===== config.mk =====
export PLATFORM = ihp-sg13g2
export DESIGN_NAME = rob_wb_arbiter
export DESIGN_NICKNAME = d
export VERILOG_FILES = /design/src/rtl/rob_wb_pkg.sv /design/src/rtl/wb_src_fifo.sv /design/src/rtl/rob_wb_arbiter.sv
export SDC_FILE = /design/constraint.sdc
export NUM_CORES = 1
export LEC_CHECK = 0
export BUFFER_PORTS_ARGS = -buffer_cell sg13g2_buf_2
export CAP_MARGIN = 15
export CORE_UTILIZATION = 45
export CTS_BUF_LIST = sg13g2_buf_2
export DETAILED_ROUTE_END_ITERATION = 12
export HOLD_SLACK_MARGIN = 0.12
export PLACE_DENSITY = 0.68
export SKIP_CTS_REPAIR_TIMING = 1
export SLEW_MARGIN = 20
export SYNTH_ARGS = -nofsm -noshare
export SYNTH_HDL_FRONTEND = slang
export SYNTH_SLANG_ARGS = --single-unit
export TNS_END_PERCENT = 10

===== constraint.sdc =====
create_clock -name clk -period 2.2 [get_ports clk]
set_clock_uncertainty 0.15 [all_clocks]
set_input_delay 0.11 -clock clk [delete_from_list [all_inputs] [get_ports clk]]
set_output_delay 0.11 -clock clk [all_outputs]
set_load 0.01 [all_outputs]

===== src/rtl/rob_wb_pkg.sv =====
// ---------------------------------------------------------------------------
// rob_wb_pkg
// Shared types and constants for the ROB write-back arbiter.
//   exc_e      : exception cause carried alongside every completion result
//   SRC_*      : completion source indices (bit position in src_valid etc.)
//   *_DEF      : default widths/depths used by rob_wb_arbiter
//   rr_wrap    : modular index helper for the round-robin search
// ---------------------------------------------------------------------------
package rob_wb_pkg;

  typedef enum logic [1:0] {
    EXC_NONE = 2'b00,
    EXC_DIV  = 2'b01,
    EXC_LS   = 2'b10,
    EXC_ADDR = 2'b11
  } exc_e;

  localparam int SRC_BR   = 0;
  localparam int SRC_ALU  = 1;
  localparam int SRC_MUL  = 2;
  localparam int SRC_DIV  = 3;
  localparam int SRC_PERM = 4;
  localparam int SRC_LSU  = 5;
  localparam int SRC_CSR  = 6;

  localparam int NUM_SRC_DEF    = 7;
  localparam int DATA_W_DEF     = 32;
  localparam int TAG_W_DEF      = 32;
  localparam int FIFO_DEPTH_DEF = 2;

  // (base + off) mod n, valid for base < n and off < n.
  function automatic int rr_wrap(input int base, input int off, input int n);
    int t;
    t = base + off;
    if (t >= n) t = t - n;
    return t;
  endfunction

endpackage


===== src/rtl/wb_src_fifo.sv =====
// ---------------------------------------------------------------------------
// wb_src_fifo
// Small skid FIFO holding completion results of one execution unit.
// Pointers carry one extra wrap bit so full and empty are distinguishable
// without a separate counter.
// Ports:
//   clk    in   clock
//   rst    in   asynchronous active-low reset
//   push   in   write din (ignored while full or flushing)
//   pop    in   advance read pointer (ignored while empty or flushing)
//   flush  in   synchronous discard of all entries, wins over push/pop
//   din    in   WIDTH-bit entry
//   full   out  DEPTH entries stored
//   empty  out  no entries stored
//   head   out  oldest entry (valid only when !empty)
// ---------------------------------------------------------------------------
module wb_src_fifo #(
  parameter int DEPTH = 2,
  parameter int WIDTH = 66
) (
  input  logic             clk,
  input  logic             rst,
  input  logic             push,
  input  logic             pop,
  input  logic             flush,
  input  logic [WIDTH-1:0] din,
  output logic             full,
  output logic             empty,
  output logic [WIDTH-1:0] head
);

  localparam int AW = $clog2(DEPTH);

  logic [AW:0]      wr_ptr;
  logic [AW:0]      rd_ptr;
  logic [WIDTH-1:0] mem [DEPTH];
  logic             do_push;
  logic             do_pop;

  assign empty   = (wr_ptr == rd_ptr);
  assign full    = ((wr_ptr ^ rd_ptr) == (AW+1)'(DEPTH));
  assign head    = mem[rd_ptr[AW-1:0]];
  assign do_push = push & ~full & ~flush;
  assign do_pop  = pop & ~empty & ~flush;

  always_ff @(posedge clk or negedge rst) begin
    if (!rst) begin
      wr_ptr <= '0;
      rd_ptr <= '0;
    end else if (flush) begin
      wr_ptr <= '0;
      rd_ptr <= '0;
    end else begin
      if (do_push) wr_ptr <= wr_ptr + 1'b1;
      if (do_pop)  rd_ptr <= rd_ptr + 1'b1;
    end
  end

  // Storage needs no reset: entries are only observed between push and pop.
  always_ff @(posedge clk) begin
    if (do_push) mem[wr_ptr[AW-1:0]] <= din;
  end

endmodule


===== src/rtl/rob_wb_arbiter.sv =====
// ---------------------------------------------------------------------------
// rob_wb_arbiter
// Funnels completion results from NUM_SRC execution units into the single
// ROB completion write port, one result per cycle. Each source has its own
// skid FIFO; a round-robin arbiter picks among non-empty FIFOs and the
// winner is loaded into a registered valid/ready output stage.
//
// Build option:
//   WB_BR_PRIO_EN  when defined, source 0 (BR) wins whenever its FIFO is
//                  non-empty and such wins leave rr_ptr untouched; the other
//                  sources stay round-robin. Undefined: pure round-robin.
//
// Ports:
//   clk        in   clock
//   rst        in   asynchronous active-low reset
//   flush      in   synchronous discard of all pending results
//   src_valid  in   per-source result valid
//   src_ready  out  per-source FIFO not full (register-derived only)
//   src_data   in   packed values, source i at [i*DATA_W +: DATA_W]
//   src_tag    in   packed instruction numbers
//   src_exc    in   packed exception causes (rob_wb_pkg::exc_e)
//   wb_valid   out  output result valid
//   wb_ready   in   ROB accepts result
//   wb_data    out  result value
//   wb_tag     out  instruction number
//   wb_exc     out  exception cause
//   wb_src     out  index of the source that produced the result
// ---------------------------------------------------------------------------
module rob_wb_arbiter
  import rob_wb_pkg::*;
#(
  parameter int NUM_SRC    = NUM_SRC_DEF,
  parameter int DATA_W     = DATA_W_DEF,
  parameter int TAG_W      = TAG_W_DEF,
  parameter int FIFO_DEPTH = FIFO_DEPTH_DEF
) (
  input  logic                       clk,
  input  logic                       rst,
  input  logic                       flush,
  input  logic [NUM_SRC-1:0]         src_valid,
  output logic [NUM_SRC-1:0]         src_ready,
  input  logic [NUM_SRC*DATA_W-1:0]  src_data,
  input  logic [NUM_SRC*TAG_W-1:0]   src_tag,
  input  logic [NUM_SRC*2-1:0]       src_exc,
  output logic                       wb_valid,
  input  logic                       wb_ready,
  output logic [DATA_W-1:0]          wb_data,
  output logic [TAG_W-1:0]           wb_tag,
  output logic [1:0]                 wb_exc,
  output logic [$clog2(NUM_SRC)-1:0] wb_src
);

  localparam int SRC_W   = $clog2(NUM_SRC);
  localparam int ENTRY_W = DATA_W + TAG_W + 2;

  logic [NUM_SRC-1:0] full;
  logic [NUM_SRC-1:0] empty;
  logic [NUM_SRC-1:0] pop;
  logic [ENTRY_W-1:0] head [NUM_SRC];

  logic [SRC_W-1:0]   rr_ptr;
  logic [SRC_W-1:0]   cand [NUM_SRC];
  logic               win_found;
  logic [SRC_W-1:0]   win_idx;
  logic [SRC_W-1:0]   rr_next;
  logic               load;
  logic               load_fire;

  // Per-source FIFOs. Entry layout is {exc, tag, data}.
  for (genvar g = 0; g < NUM_SRC; g++) begin : g_fifo
    wb_src_fifo #(
      .DEPTH (FIFO_DEPTH),
      .WIDTH (ENTRY_W)
    ) u_fifo (
      .clk   (clk),
      .rst   (rst),
      .push  (src_valid[g]),
      .pop   (pop[g]),
      .flush (flush),
      .din   ({src_exc[g*2 +: 2], src_tag[g*TAG_W +: TAG_W], src_data[g*DATA_W +: DATA_W]}),
      .full  (full[g]),
      .empty (empty[g]),
      .head  (head[g])
    );
  end

  // Ready depends only on FIFO pointer state, so upstream never sees a
  // combinational path from wb_ready or src_valid.
  assign src_ready = ~full;

  // Candidate order for this cycle: rr_ptr, rr_ptr+1, ... wrapping at NUM_SRC.
  always_comb begin
    for (int k = 0; k < NUM_SRC; k++) begin
      cand[k] = SRC_W'(rr_wrap(int'(rr_ptr), k, NUM_SRC));
    end
  end

  always_comb begin
    win_found = 1'b0;
    win_idx   = '0;
`ifdef WB_BR_PRIO_EN
    if (!empty[SRC_BR]) begin
      win_found = 1'b1;
      win_idx   = SRC_W'(SRC_BR);
    end
`endif
    for (int k = 0; k < NUM_SRC; k++) begin
      if (!win_found && !empty[cand[k]]) begin
        win_found = 1'b1;
        win_idx   = cand[k];
      end
    end
  end

  assign rr_next = (win_idx == SRC_W'(NUM_SRC-1)) ? '0 : win_idx + 1'b1;

  // The stage accepts a new result when empty or when its current one is
  // being taken this cycle; flush suppresses any transfer.
  assign load      = ~wb_valid | wb_ready;
  assign load_fire = load & win_found & ~flush;

  always_comb begin
    pop = '0;
    if (load_fire) pop[win_idx] = 1'b1;
  end

  always_ff @(posedge clk or negedge rst) begin
    if (!rst) begin
      wb_valid <= 1'b0;
      wb_data  <= '0;
      wb_tag   <= '0;
      wb_exc   <= EXC_NONE;
      wb_src   <= '0;
      rr_ptr   <= '0;
    end else if (flush) begin
      wb_valid <= 1'b0;
      rr_ptr   <= '0;
    end else if (load) begin
      if (win_found) begin
        wb_valid                  <= 1'b1;
        {wb_exc, wb_tag, wb_data} <= head[win_idx];
        wb_src                    <= win_idx;
`ifdef WB_BR_PRIO_EN
        if (win_idx != SRC_W'(SRC_BR)) rr_ptr <= rr_next;
`else
        rr_ptr <= rr_next;
`endif
      end else begin
        wb_valid <= 1'b0;
      end
    end
  end

endmodule

# Yosys cells after proc, flatten, opt, wreduce, memory -nomap -nowiden
# Memories as Yosys holds them, arrays and structs flattened.
# Index checks and enable logic that the tools add are counted.
# word_totals
reg_bits,101
mem_bits_rw,924
output_inout_bits,77
n_memories,7
# op_classes
add_sub_neg,28
order_cmp,17
n_eq_ne,15
muxes,90
bitwise_logic,56
reduce_logical,36
# memory_table
memory,depth,word_bits,read_ports,rd_ports_with_merged_regs,wr,line_no,text
g_fifo[0].u_fifo.mem,2,66,1,0,1,wb_src_fifo.sv:36,logic [WIDTH-1:0] mem [DEPTH];
g_fifo[1].u_fifo.mem,2,66,1,0,1,wb_src_fifo.sv:36,
g_fifo[2].u_fifo.mem,2,66,1,0,1,wb_src_fifo.sv:36,
g_fifo[3].u_fifo.mem,2,66,1,0,1,wb_src_fifo.sv:36,
g_fifo[4].u_fifo.mem,2,66,1,0,1,wb_src_fifo.sv:36,
g_fifo[5].u_fifo.mem,2,66,1,0,1,wb_src_fifo.sv:36,
+1 memories,-,-,-,-,-,-,
# op_table
operator,n
binary-select mux 66 bit (select 3 bit),1
two-way mux 66 bit,2
two-way mux 2 bit,28
two-way mux 3 bit,18
< comparator 3 x 4 -> 1 bit (second input constant),8
two-way mux 1 bit,32
nonzero test 2 bit,16
AND 1 bit,30
adder 2 x 1 -> 2 bit (second input constant),14
>= comparator 4 x 3 -> 1 bit (second input constant),6
binary-select mux 1 bit (select 3 bit),7
subtractor 3 bit (second input constant),7
inverter 1 bit,16
== test 2 bit,7
== test 2 bit (second input constant),7
bitwise XOR 2 bit,7
adder 3 x 3 -> 4 bit (second input constant),3
logical NOT 1 bit,11
adder 3 x 2 -> 4 bit (second input constant),2
logical AND 1 bit,7
two-way mux 7 bit,1
inverter 7 bit,1
adder 3 x 1 -> 4 bit (second input constant),1
>= comparator 4 bit (second input constant),1
9 further kinds,9

# Longest topological paths before layout
# Gate-level depths: netlist of run 1.
# depth
ltp_word,32
depth_mapped,20
mapped_depth_nobuf,11

# Hierarchy
# From an unflattened synthesis of run 1, not the netlist that was laid out.
# unflattened
cells_unflattened,3566
hier_area_um2,89813.5
# by_module_without_submodules
mod,n_inst,cells_each,area_each_um2,seq_area_each_um2
wb_src_fifo (g_fifo[0].u_fifo ...),6,390,10893.7,6662.5
rob_wb_arbiter,1,837,13556.1,3576.2
wb_src_fifo (g_fifo[6].u_fifo),1,389,10895.5,6662.5

# Least setup slack after synthesis of run 1
# OpenSTA, ideal clock, no wires.
# synth_timing
kind,reg2reg
from,register g_fifo[3].u_fifo.rd_ptr[0]
to,register wb_data[20]
setup_time_ns,0.128
t_arrival_ns,2.018
required_ns,1.922
path_slack_ns,-0.096
stages_incl_launch_ff,18
cell_sequence,dfrbpq_1 > buf_8 > xnor2_1 > buf_4 > nand2_1 > a221oi_1 > and3_1 > buf_8 > and3_2 > buf_8 > nand2_2 > o21ai_1 > buf_8 > buf_8 > mux2_1 > nor2_1 > nor3_2 > a22oi_1
# synth_via
elab_chain_len,25
elab_cells_between_ends,52
classes_between,eq/ne (1); mux (31); bitwise (1); reduce/logical (18); memory (1)
# synth_rtl
element,line_no,text
"start, declared",wb_src_fifo.sv:35,logic [AW:0] rd_ptr;
"start signal, assigned",wb_src_fifo.sv:55,if (do_pop) rd_ptr <= rd_ptr + 1'b1;
== test 2 bit,wb_src_fifo.sv:40,assign empty = (wr_ptr == rd_ptr);
binary-select mux 1 bit (select 3 bit),rob_wb_arbiter.sv:108,if (!win_found && !empty[cand[k]]) begin
two-way mux 1 bit (implied by the code),rob_wb_arbiter.sv:108,
logical NOT 1 bit,rob_wb_arbiter.sv:108,
logical AND 1 bit,rob_wb_arbiter.sv:108,
two-way mux 1 bit,rob_wb_arbiter.sv:108,
logical NOT 1 bit,rob_wb_arbiter.sv:108,
logical AND 1 bit,rob_wb_arbiter.sv:108,
[... 8 more ...],-,
logical AND 1 bit,rob_wb_arbiter.sv:108,
two-way mux 1 bit,rob_wb_arbiter.sv:108,
logical NOT 1 bit,rob_wb_arbiter.sv:108,
logical AND 1 bit,rob_wb_arbiter.sv:108,
two-way mux 3 bit,rob_wb_arbiter.sv:108,
inverter 3 -> 4 bit (implied by the code),rob_wb_arbiter.sv:141,"{wb_exc, wb_tag, wb_data} <= head[win_idx];"
binary-select mux 66 bit (select 3 bit),rob_wb_arbiter.sv:141,
two-way mux 66 bit (implied by the code) (2 in series),rob_wb_arbiter.sv:141,
"end signal, assigned",rob_wb_arbiter.sv:141,
"end, declared",rob_wb_arbiter.sv:47,"output logic [DATA_W-1:0] wb_data,"
# Several ways; a longest one is shown, not always the timed one. The select of a mux whose other input is x is not followed.
# A chain may end at the register's enable or synchronous reset.

# Final worst setup path of run 1
# layout_timing
from,register g_fifo[0].u_fifo.wr_ptr[1]
to,register wb_tag[31]
# layout_via
elab_chain_len,25
elab_cells_between_ends,51
classes_between,eq/ne (1); mux (31); bitwise (1); reduce/logical (18)
# layout_rtl
element,line_no,text
"start, declared",wb_src_fifo.sv:34,logic [AW:0] wr_ptr;
"start signal, assigned",wb_src_fifo.sv:54,if (do_push) wr_ptr <= wr_ptr + 1'b1;
== test 2 bit *,wb_src_fifo.sv:40,
binary-select mux 1 bit (select 3 bit),rob_wb_arbiter.sv:108,
two-way mux 1 bit (implied by the code),rob_wb_arbiter.sv:108,
logical NOT 1 bit,rob_wb_arbiter.sv:108,
logical AND 1 bit,rob_wb_arbiter.sv:108,
two-way mux 1 bit,rob_wb_arbiter.sv:108,
logical NOT 1 bit,rob_wb_arbiter.sv:108,
logical AND 1 bit,rob_wb_arbiter.sv:108,
[... 8 more ...],-,
logical AND 1 bit,rob_wb_arbiter.sv:108,
two-way mux 1 bit,rob_wb_arbiter.sv:108,
logical NOT 1 bit,rob_wb_arbiter.sv:108,
logical AND 1 bit,rob_wb_arbiter.sv:108,
two-way mux 3 bit,rob_wb_arbiter.sv:108,
inverter 3 -> 4 bit (implied by the code),rob_wb_arbiter.sv:141,
binary-select mux 66 bit (select 3 bit),rob_wb_arbiter.sv:141,
two-way mux 66 bit (implied by the code) (2 in series),rob_wb_arbiter.sv:141,
"end signal, assigned",rob_wb_arbiter.sv:141,
"end, declared",rob_wb_arbiter.sv:48,"output logic [TAG_W-1:0] wb_tag,"
# Every way passes the cells marked *; elsewhere a longest branch is shown, timed or not. The select of a mux whose other input is x is not followed.

==> impl_metrics.csv, run 1 <==
group,metric,value,unit
cells_and_area,layout-drive-gt1-share,16.65,%
placement,place_hpwl,167000,um
synth,syn_area_per_cell,21.47,um^2
detailed_routing,wl_metal2,128100,um
clock_tree,cts_tree,"built",
pwr,power_density,644.1,nW/um^2
setup_path,critPathLaunchType,"flip-flop",
global_route,grt_pass1_wl,295300,um
clock_tree,clockRootBuffer,"buf_2",
synth,post_synth_instance_area,88880,um^2
clock_tree,clockBufferDepth,4,
detailed_routing,first_pass_iters,5,
sta,worst_slack,-478.8,ps
clock_tree,cts_htree_levels,6,
sta,hold_viol_final,167,
run,cap_violations,0,
placement,portBuffers,549,
detailed_routing,wl_metal3,109200,um
die,die_height,479.4,um
synth,synth_area_leaders,"dfrbpq_1 (56%), mux2_1 (23%), a21oi_1 (3.6%)",
pwr,p_leak,5336,nW
synth,ys_types,38,
cells_and_area,nNetsFinal,8121,
die,coreArea,196400,um^2
global_route,antenna_found_initial,2,
synth,synth_most_common_cell,"mux2_1",
cells_and_area,fill_cells,8506,
sta,setup_viol,354,
cells_and_area,stdcell_count,7764,
status,violations,"hold timing, fanout limit, setup timing",
pwr,total_power,84.07,mW
cells_and_area,finish.instance_area,130500,um^2
sta,tightest_slew,394.4,ps
global_route,groute.usage.overall,11.27,%
clock_tree,clkLatencyLatePin,800,ps
detailed_routing,top_layer,"Metal5",
sta,fin_hold_ws,-601.4,ps
global_route,grt_max_degree,17,
status,status,"finished with violations",
global_route,grt_overflow,0,
die,start_util,45.26,%
pwr,vdd_ir_drop_max,19.99,mV
detailed_routing,viasPerCell,5.636,
synth,ys_ff_latch,1025,
detailed_routing,dr_wl_metal4,15260,um
detailed_routing,routed_wl,252800,um
sta,drv_fanout,1,
setup_path,path_class,"reg -> reg",
sta,min_period_over_period,121.8,%
setup_path,cp.required,2680,ps
cells_and_area,syn_to_final_growth,46.86,%
sta,rsz0062_at_grt,"true",
detailed_routing,drc,0,
detailed_routing,vias,43760,
placement,placedCellCount,6007,
synth,yosysSeqAreaShare,56.50,%
die,die_w,479.4,um
detailed_routing,ant_nets,0,
die,dieArea,229800,um^2
die,pin_count,550,
setup_path,end_kind,"flip-flop",
cells_and_area,utilization,66.48,%
setup_path,worstPathMaxFanout,8,
sta,drv_slew,0,
die,num_rows,117,
cells_and_area,num_antenna_cells,0,
setup_path,cp.arrival,3160,ps
detailed_routing,routedWlPerCell,32.55,um
detailed_routing,drtIter0Drc,2921,
sta,post-route-min-period,2679,ps
clock_tree,path_clk_slew,70,ps
clock_tree,cts_sinks,1025,
synth,ys.flop_type,"dfrbpq_1",
die,taps,0,
placement,placed_area,104900,um^2
synth,synth_top_area_share,56.50,%
clock_tree,cts_buffers,328,
placement,gp_congestion,0.5423,
sta,fmax,0.3733,GHz
sta,max_slew_margin,84.27,%
synth,ys_warn_count,1,
synth,synth.top_cells.by_count,"mux2_1 (1,125), dfrbpq_1 (1,025), a21oi_1 (351), nor2b_1 (269), buf_1 (234)",
synth,yosysTopAreaCell,"dfrbpq_1",
min_path,hold_path.class,"in -> reg",
synth,synthCells,4139,
global_route,grt_pass1_vias,38470,
[stage by stage]
step / hold WS (ps) / worst slack [ps] / TNS (ps)
detailed placement: 135.9 / -615.2 / -36740
global placement: 130.3 / -656.9 / -39730
global route: -803.2 / -637.2 / -142000
floorplan: 57.01 / -35.78 / -2299
CTS: -746.8 / -663.9 / -41110
finish: -601.4 / -478.8 / -85230
[final cells by class]
class                           count  area [um^2]  share of cell area [%]
Inverter                           80        439.1                  0.3364
Sequential cell                  1025        50220                   38.47
Tie cell                          924         6706                   5.137
Multi-Input combinational cell   2692        35130                   26.92
Clock buffer                      337         3057                   2.342
Clock inverter                    109        629.6                  0.4823
Timing Repair Buffer             2597        34350                   26.32
[final timing paths]
kind,end,from,depth (start not counted),slack [ps]
max,wb_tag[31]$_DFFE_PN0P_,g_fifo[0].u_fifo.wr_ptr[1]$_DFFE_PN0P_,19,-480
min,g_fifo[5].u_fifo.mem[0][10]$_DFFE_PP_,src_data[170],2,-600
max reg2reg,wb_tag[31]$_DFFE_PN0P_,g_fifo[0].u_fifo.wr_ptr[1]$_DFFE_PN0P_,19,-480
min reg2reg,wb_src[0]$_DFFE_PN0P_,wb_src[0]$_DFFE_PN0P_,2,150
max in group asynchronous,g_fifo[1].u_fifo.wr_ptr[0]$_DFFE_PN0P_,rst,4,1790
min in group asynchronous,wb_data[1]$_DFFE_PN0P_,rst,1,-500
[report_power, final]
part | switching [mW] | internal [mW]
combinational | 17.4 | 19.4
sequential | 3.03 | 35.9
clock | 5.24 | 3.19
[state kept, by name, summed over array words and instances (netlist names)]
register              count
wb_valid                  1
wb_src                    3
g_fifo.u_fifo.wr_ptr     14
g_fifo.u_fifo.mem       924
wb_data                  32
rr_ptr                    3
wb_exc                    2
g_fifo.u_fifo.rd_ptr     14
wb_tag                   32
[cells by family after synthesis]
kind of cell | after synthesis | synth area share, %
xor+xnor | 50 | 0.8166
mux | 1125 | 22.97
buf+inv | 421 | 4.250
flops | 1025 | 56.50
simple gates | 854 | 8.297
other cells | 1 | 0.008166
compound gates | 663 | 7.164
[layer usage]
layer | vias to the layer above | global-route usage [%]
Metal1 | 21450 | -
Metal2 | 20600 | 25.14
Metal3 | 1690 | 20.14
Metal4 | 15 | 0.1189
Metal5 | - | 0
[critical path, cell delays in order, from the launching register on]
cell and delay [ps]:
dfrbpq_2 200, xor2_1 140, buf_8 120, o21ai_1 80
nand4_1 170, a221oi_1 210, buf_2 150, buf_1 90
nor3_1 40, a21oi_1 80, nand4_1 120, buf_4 130
buf_16 80, buf_16 80, buf_16 80, buf_8 70
o21ai_1 220, a22oi_1 140, buf_2 100, a22oi_1 70
[placed cells by master, fill, tap and decap left out, types with 48 or more instances in the layout]
master and instances:
buf_1 457, o21ai_1 153, a22oi_1 136, nor3_1 57, tiehi 924, buf_8 85, nor2b_1 268, dlygate4sd3_1 1295
nand2_1 158, and2_1 71, inv_1 167, buf_2 1029, mux2_1 1125, dfrbpq_1 1023, nor2_1 165, a21oi_1 347
buf_4 48
No activity file was read; power rests on OpenSTA's default activity.
==> run 2, diff against run 1 <==
--- a/config.mk
+++ b/config.mk
@@ -11,7 +11,7 @@
 export CTS_BUF_LIST = sg13g2_buf_2
 export DETAILED_ROUTE_END_ITERATION = 12
 export HOLD_SLACK_MARGIN = 0.12
-export PLACE_DENSITY = 0.68
+export PLACE_DENSITY = 0.74
 export SKIP_CTS_REPAIR_TIMING = 1
 export SLEW_MARGIN = 20
 export SYNTH_ARGS = -nofsm -noshare
==> impl_metrics.csv, run 2 (synthesized netlist as in run 1, its figures left out) <==
group,metric,value,unit
sta,min_period_over_period,127.8,%
cells_and_area,layout_commonest_cell,"dlygate4sd3_1",
sta,setup_tns,-74880,ps
sta,max_slew_margin,84.33,%
setup_path,cp.required,2710,ps
global_route,groute.usage.overall,11.39,%
pwr,p_leak,5358,nW
cells_and_area,largest_register_ffs,924,
sta,tightest_slew,392.8,ps
detailed_routing,drc,0,
sta,setup_viol,193,
min_path,hold_path.class,"in -> reg",
placement,placedCellCount,5996,
sta,rsz0062_at_grt,"true",
placement,gp_congestion,0.5486,
die,num_rows,117,
detailed_routing,routedWlPerCell,35.38,um
detailed_routing,first_pass_iters,5,
sta,drv_slew,0,
status,status,"finished with violations",
clock_tree,cts_tree,"built",
placement,placed_area,104600,um^2
setup_path,worstPathMaxFanout,8,
detailed_routing,viasPerCell,5.939,
die,taps,0,
placement,portBuffers,549,
die,dieArea,229800,um^2
setup_path,path_class,"reg -> reg",
clock_tree,path_clk_slew,70,ps
cells_and_area,num_antenna_cells,0,
global_route,grt_overflow,0,
clock_tree,clockBufferDepth,4,
status,violations,"hold timing, fanout limit, setup timing",
sta,post-route-min-period,2811,ps
cells_and_area,utilization,66.70,%
global_route,antenna_found_initial,1,
sta,fin_hold_ws,-618.1,ps
cells_and_area,nNetsFinal,8138,
detailed_routing,vias,46250,
detailed_routing,routed_wl,275500,um
die,die_w,479.4,um
cells_and_area,layout_common_cells,"dlygate4sd3_1 (1,299), mux2_1 (1,123), buf_2 (1,016), dfrbpq_1 (1,014), tiehi (924)",
sta,hold_viol_final,187,
die,die_height,479.4,um
sta,drv_fanout,1,
pwr,vdd_ir_drop_max,14.34,mV
detailed_routing,wl_metal3,111200,um
sta,fmax,0.3557,GHz
global_route,grt_pass1_wl,298300,um
clock_tree,cts_htree_levels,6,
cells_and_area,stdcell_count,7788,
global_route,grt_max_degree,17,
cells_and_area,fill_cells,8253,
sta,worst_slack,-611.0,ps
detailed_routing,ant_nets,0,
clock_tree,clkLatencyLatePin,820,ps
die,start_util,45.26,%
cells_and_area,finish.instance_area,131000,um^2
detailed_routing,dr_wl_metal4,26680,um
clock_tree,cts_buffers,326,
setup_path,end_kind,"flip-flop",
setup_path,critPathLaunchType,"flip-flop",
clock_tree,clockRootBuffer,"buf_2",
pwr,power_density,656.3,nW/um^2
run,cap_violations,0,
detailed_routing,wl_metal2,137500,um
clock_tree,cts_sinks,1025,
die,pin_count,550,
cells_and_area,layout-drive-gt1-share,16.65,%
die,coreArea,196400,um^2
placement,place_hpwl,169000,um
detailed_routing,drtIter0Drc,3828,
setup_path,cp.arrival,3330,ps
cells_and_area,syn_to_final_growth,47.35,%
global_route,grt_pass1_vias,38400,
[run 2: final cells by class]
class	instances	area [um^2]	share of cell area, %
Clock inverter	114	651.4	0.4973
Tie cell	924	6706	5.120
Clock buffer	337	3057	2.334
Inverter	80	439.1	0.3353
Sequential cell	1025	50230	38.35
Multi-Input combinational cell	2692	35190	26.87
Timing Repair Buffer	2616	34700	26.49
[run 2: worst max-delay path, stage by stage (launching register included)]
cell and delay (ps):
dfrbpq_2 260, nor2b_2 60, buf_2 90, and2_1 100, a221oi_1 230, and4_1 260
mux2_1 180, a22oi_1 90, nand4_1 210, buf_8 170, buf_16 90, buf_16 70
buf_16 70, buf_16 80, buf_16 70, o21ai_1 160, a22oi_1 190, a22oi_1 130
[run 2: through the flow]
stage,power (mW),setup WS (ps)
global route,89.90,-740.8
global placement,69.97,-425.7
detailed placement,70.78,-655.2
floorplan,57.34,-35.78
finish,85.95,-611.0
CTS,78.68,-702.4
[run 2: routing by layer]
| metal | global-route usage, % | part of all wire, % | vias up |
|---|---|---|---|
| Metal4 | 0.2486 | 9.7 | 25 |
| Metal1 | - | - | 21510 |
| Metal2 | 25.74 | 50 | 21960 |
| Metal5 | 0 | 0.061 | - |
| Metal3 | 20.00 | 40 | 2749 |
[run 2: path summary, 6_finish.rpt]
path / from / endpoint / slack, ps / cells after the start
min in group asynchronous: rst / wb_data[27]$_DFFE_PN0P_ / -550 / 1
setup reg to reg: rr_ptr[0]$_DFFE_PN0P_ / wb_tag[13]$_DFFE_PN0P_ / -610 / 17
setup / recovery: rr_ptr[0]$_DFFE_PN0P_ / wb_tag[13]$_DFFE_PN0P_ / -610 / 17
max in group asynchronous: rst / wb_tag[21]$_DFFE_PN0P_ / 1870 / 3
hold / removal: src_tag[166] / g_fifo[5].u_fifo.mem[1][38]$_DFFE_PP_ / -620 / 2
hold reg to reg: wb_tag[28]$_DFFE_PN0P_ / wb_tag[28]$_DFFE_PN0P_ / 150 / 2
[run 2: where the power goes]
group          internal (mW)  switching, mW
clock                   3.20           5.49
sequential              35.9           3.28
combinational           20.0           18.2
==> run 3, diff against run 2 <==
--- a/config.mk
+++ b/config.mk
@@ -5,12 +5,15 @@
 export SDC_FILE = /design/constraint.sdc
 export NUM_CORES = 1
 export LEC_CHECK = 0
+export ABC_AREA = 1
 export BUFFER_PORTS_ARGS = -buffer_cell sg13g2_buf_2
 export CAP_MARGIN = 15
 export CORE_UTILIZATION = 45
 export CTS_BUF_LIST = sg13g2_buf_2
 export DETAILED_ROUTE_END_ITERATION = 12
+export GPL_ROUTABILITY_DRIVEN = 0
 export HOLD_SLACK_MARGIN = 0.12
+export MAX_ROUTING_LAYER = Metal4
 export PLACE_DENSITY = 0.74
 export SKIP_CTS_REPAIR_TIMING = 1
 export SLEW_MARGIN = 20
==> impl_metrics.csv, run 3 <==
group,metric,value,unit
die,dieArea,238900,um^2
cells_and_area,layout_commonest_cell,"dlygate4sd3_1",
pwr,vdd_ir_drop_max,25.85,mV
detailed_routing,routedWlPerCell,32.65,um
detailed_routing,routed_wl,322900,um
sta,setup_tns,-45160,ps
sta,setup_viol,137,
die,taps,0,
status,status,"finished with violations",
die,die_height,488.7,um
setup_path,end_kind,"flip-flop",
setup_path,worstPathMaxFanout,8,
setup_path,path_class,"reg -> reg",
min_path,hp-start,"g_fifo[3].u_fifo.mem[1][37]$_DFFE_PP_",
cells_and_area,largest_register_ffs,924,
sta,max_slew_margin,83.80,%
synth,synth_most_common_cell,"o21ai_1",
detailed_routing,drc,0,
global_route,grt_pass1_vias,46950,
synth,yosysSeqAreaShare,54.20,%
cells_and_area,stdcell_count,9889,
setup_path,startpoint,"rr_ptr[1]$_DFFE_PN0P_",
detailed_routing,vias,60010,
sta,min_period_over_period,125.4,%
die,pin_count,550,
run,cap_violations,0,
status,violations,"fanout limit, setup timing",
detailed_routing,ant_nets,0,
global_route,grt_pass1_wl,353200,um
clock_tree,path_clk_slew,60,ps
clock_tree,cts_htree_levels,6,
clock_tree,cts_buffers,326,
synth,ys_warn_count,1,
sta,fin_hold_ws,140.8,ps
synth,synth.top_cells.by_count,"o21ai_1 (1,275), nand2_1 (1,217), dfrbpq_1 (1,025), inv_1 (508), nor2_1 (385)",
min_path,hold_path.class,"reg -> reg",
detailed_routing,viasPerCell,6.068,
detailed_routing,first_pass_iters,5,
cells_and_area,layout_common_cells,"dlygate4sd3_1 (1,427), o21ai_1 (1,275), nand2_1 (1,167), buf_2 (1,038), dfrbpq_1 (1,019)",
setup_path,cp.required,2710,ps
sta,rsz0062_at_grt,"true",
placement,placedCellCount,7984,
sta,fmax,0.3624,GHz
cells_and_area,utilization,67.29,%
global_route,groute.usage.overall,17.72,%
die,start_util,45.45,%
cells_and_area,fill_cells,9032,
synth,ys.flop_type,"dfrbpq_1",
clock_tree,cts_sinks,1025,
global_route,antenna_found_initial,4,
placement,portBuffers,549,
pwr,power_density,630.0,nW/um^2
placement,placed_area,109100,um^2
cells_and_area,nNetsFinal,10230,
synth,post_synth_instance_area,92650,um^2
sta,tightest_slew,406.1,ps
setup_path,cp.arrival,3260,ps
clock_tree,clkLatencyLatePin,830,ps
sta,hold_viol_final,0,
global_route,grt_max_degree,17,
synth,synthCells,5984,
synth,ys_types,30,
placement,pre_cts_slack,-905.4,ps
cells_and_area,layout-drive-gt1-share,14.15,%
cells_and_area,syn_to_final_growth,48.03,%
sta,drv_slew,0,
cells_and_area,finish.instance_area,137100,um^2
synth,syn_area_per_cell,15.48,um^2
sta,drv_fanout,1,
die,die_w,488.7,um
synth,ys_ff_latch,1025,
pwr,p_leak,5385,nW
sta,worst_slack,-559.7,ps
setup_path,r2r-start,"rr_ptr[1]$_DFFE_PN0P_",
sta,post-route-min-period,2760,ps
setup_path,critPathLaunchType,"flip-flop",
synth,yosysTopAreaCell,"dfrbpq_1",
die,coreArea,203800,um^2
clock_tree,cts_tree,"built",
synth,synth_area_leaders,"dfrbpq_1 (54%), o21ai_1 (12%), nand2_1 (9.5%)",
cells_and_area,seqCellArea,50220,um^2
die,num_rows,119,
pwr,total_power,86.41,mW
global_route,grt_overflow,0,
placement,place_hpwl,204700,um
clock_tree,clockBufferDepth,4,
detailed_routing,drtIter0Drc,6440,
synth,synth_top_area_share,54.20,%
clock_tree,clockRootBuffer,"buf_2",
cells_and_area,multi_input_area,35730,um^2
## run 3: cell count changes after synthesis, moves of 255 or more
cell,delta
o21ai_1,+1122
nand3_1,+353
nand2_1,+1052
a21oi_1,-255
nor2b_1,-258
nand2b_1,+262
inv_1,+430
mux2_1,-926
## run 3: logic make-up after synthesis
family	count (synthesis)	synth area share, %
simple gates	2379	20.27
buf+inv	982	7.804
flops	1025	54.20
other cells	1	0.007834
compound gates	1380	13.54
mux	199	3.897
xor+xnor	18	0.2820
## run 3: routing by layer
metal | share of wire, % | GRT usage [%] | wire, um | vias up
Metal1 | - | - | - | 26950
Metal2 | 48 | 32.02 | 154300 | 28120
Metal3 | 37 | 19.84 | 118100 | 4940
Metal4 | 16 | 0.8152 | 50480 | 0
Metal5 | 0 | - | 0 | -
## run 3: worst paths after layout
kind | to | slack, ps | cells past startpoint
max | wb_tag[24]$_DFFE_PN0P_ | -560 | 21
min | g_fifo[3].u_fifo.mem[1][37]$_DFFE_PP_ | 140 | 2
max reg2reg | wb_tag[24]$_DFFE_PN0P_ | -560 | 21
min reg2reg | g_fifo[3].u_fifo.mem[1][37]$_DFFE_PP_ | 140 | 2
max in group asynchronous | wb_tag[9]$_DFFE_PN0P_ | 920 | 5
min in group asynchronous | g_fifo[6].u_fifo.rd_ptr[1]$_DFFE_PN0P_ | 440 | 4
## run 3: critical path, stage by stage, from the launching register on
cell      delay, ps
dfrbpq_2        220
buf_4           120
nor2_2           50
inv_2            50
nand2_2         100
nor2_2          110
inv_2            60
nand2_1          70
nand3_1         180
nor3_2          160
nand3_1         120
buf_4           120
nor3_2          120
nor2_2           90
nand2_2          50
buf_2           120
buf_8           110
buf_1           120
buf_2           140
nor2_1           60
o21ai_1         210
a21oi_1         100
## run 3: area by class of cell
class                      count  share of cell area [%]
antenna                        4                 0.01588
clock buffer                 337                   2.229
clock inverter               115                  0.4723
inverter                     519                   2.089
multi-input combinational   3976                   26.05
sequential                  1025                   36.62
tie                          924                   4.890
timing repair buffer        2989                   27.63
## run 3: where the power goes
part           internal [mW]  switching, mW  total [mW]
clock network           3.20           5.60        8.80
registers               34.5           2.95        37.4
logic                   17.4           22.8        40.2
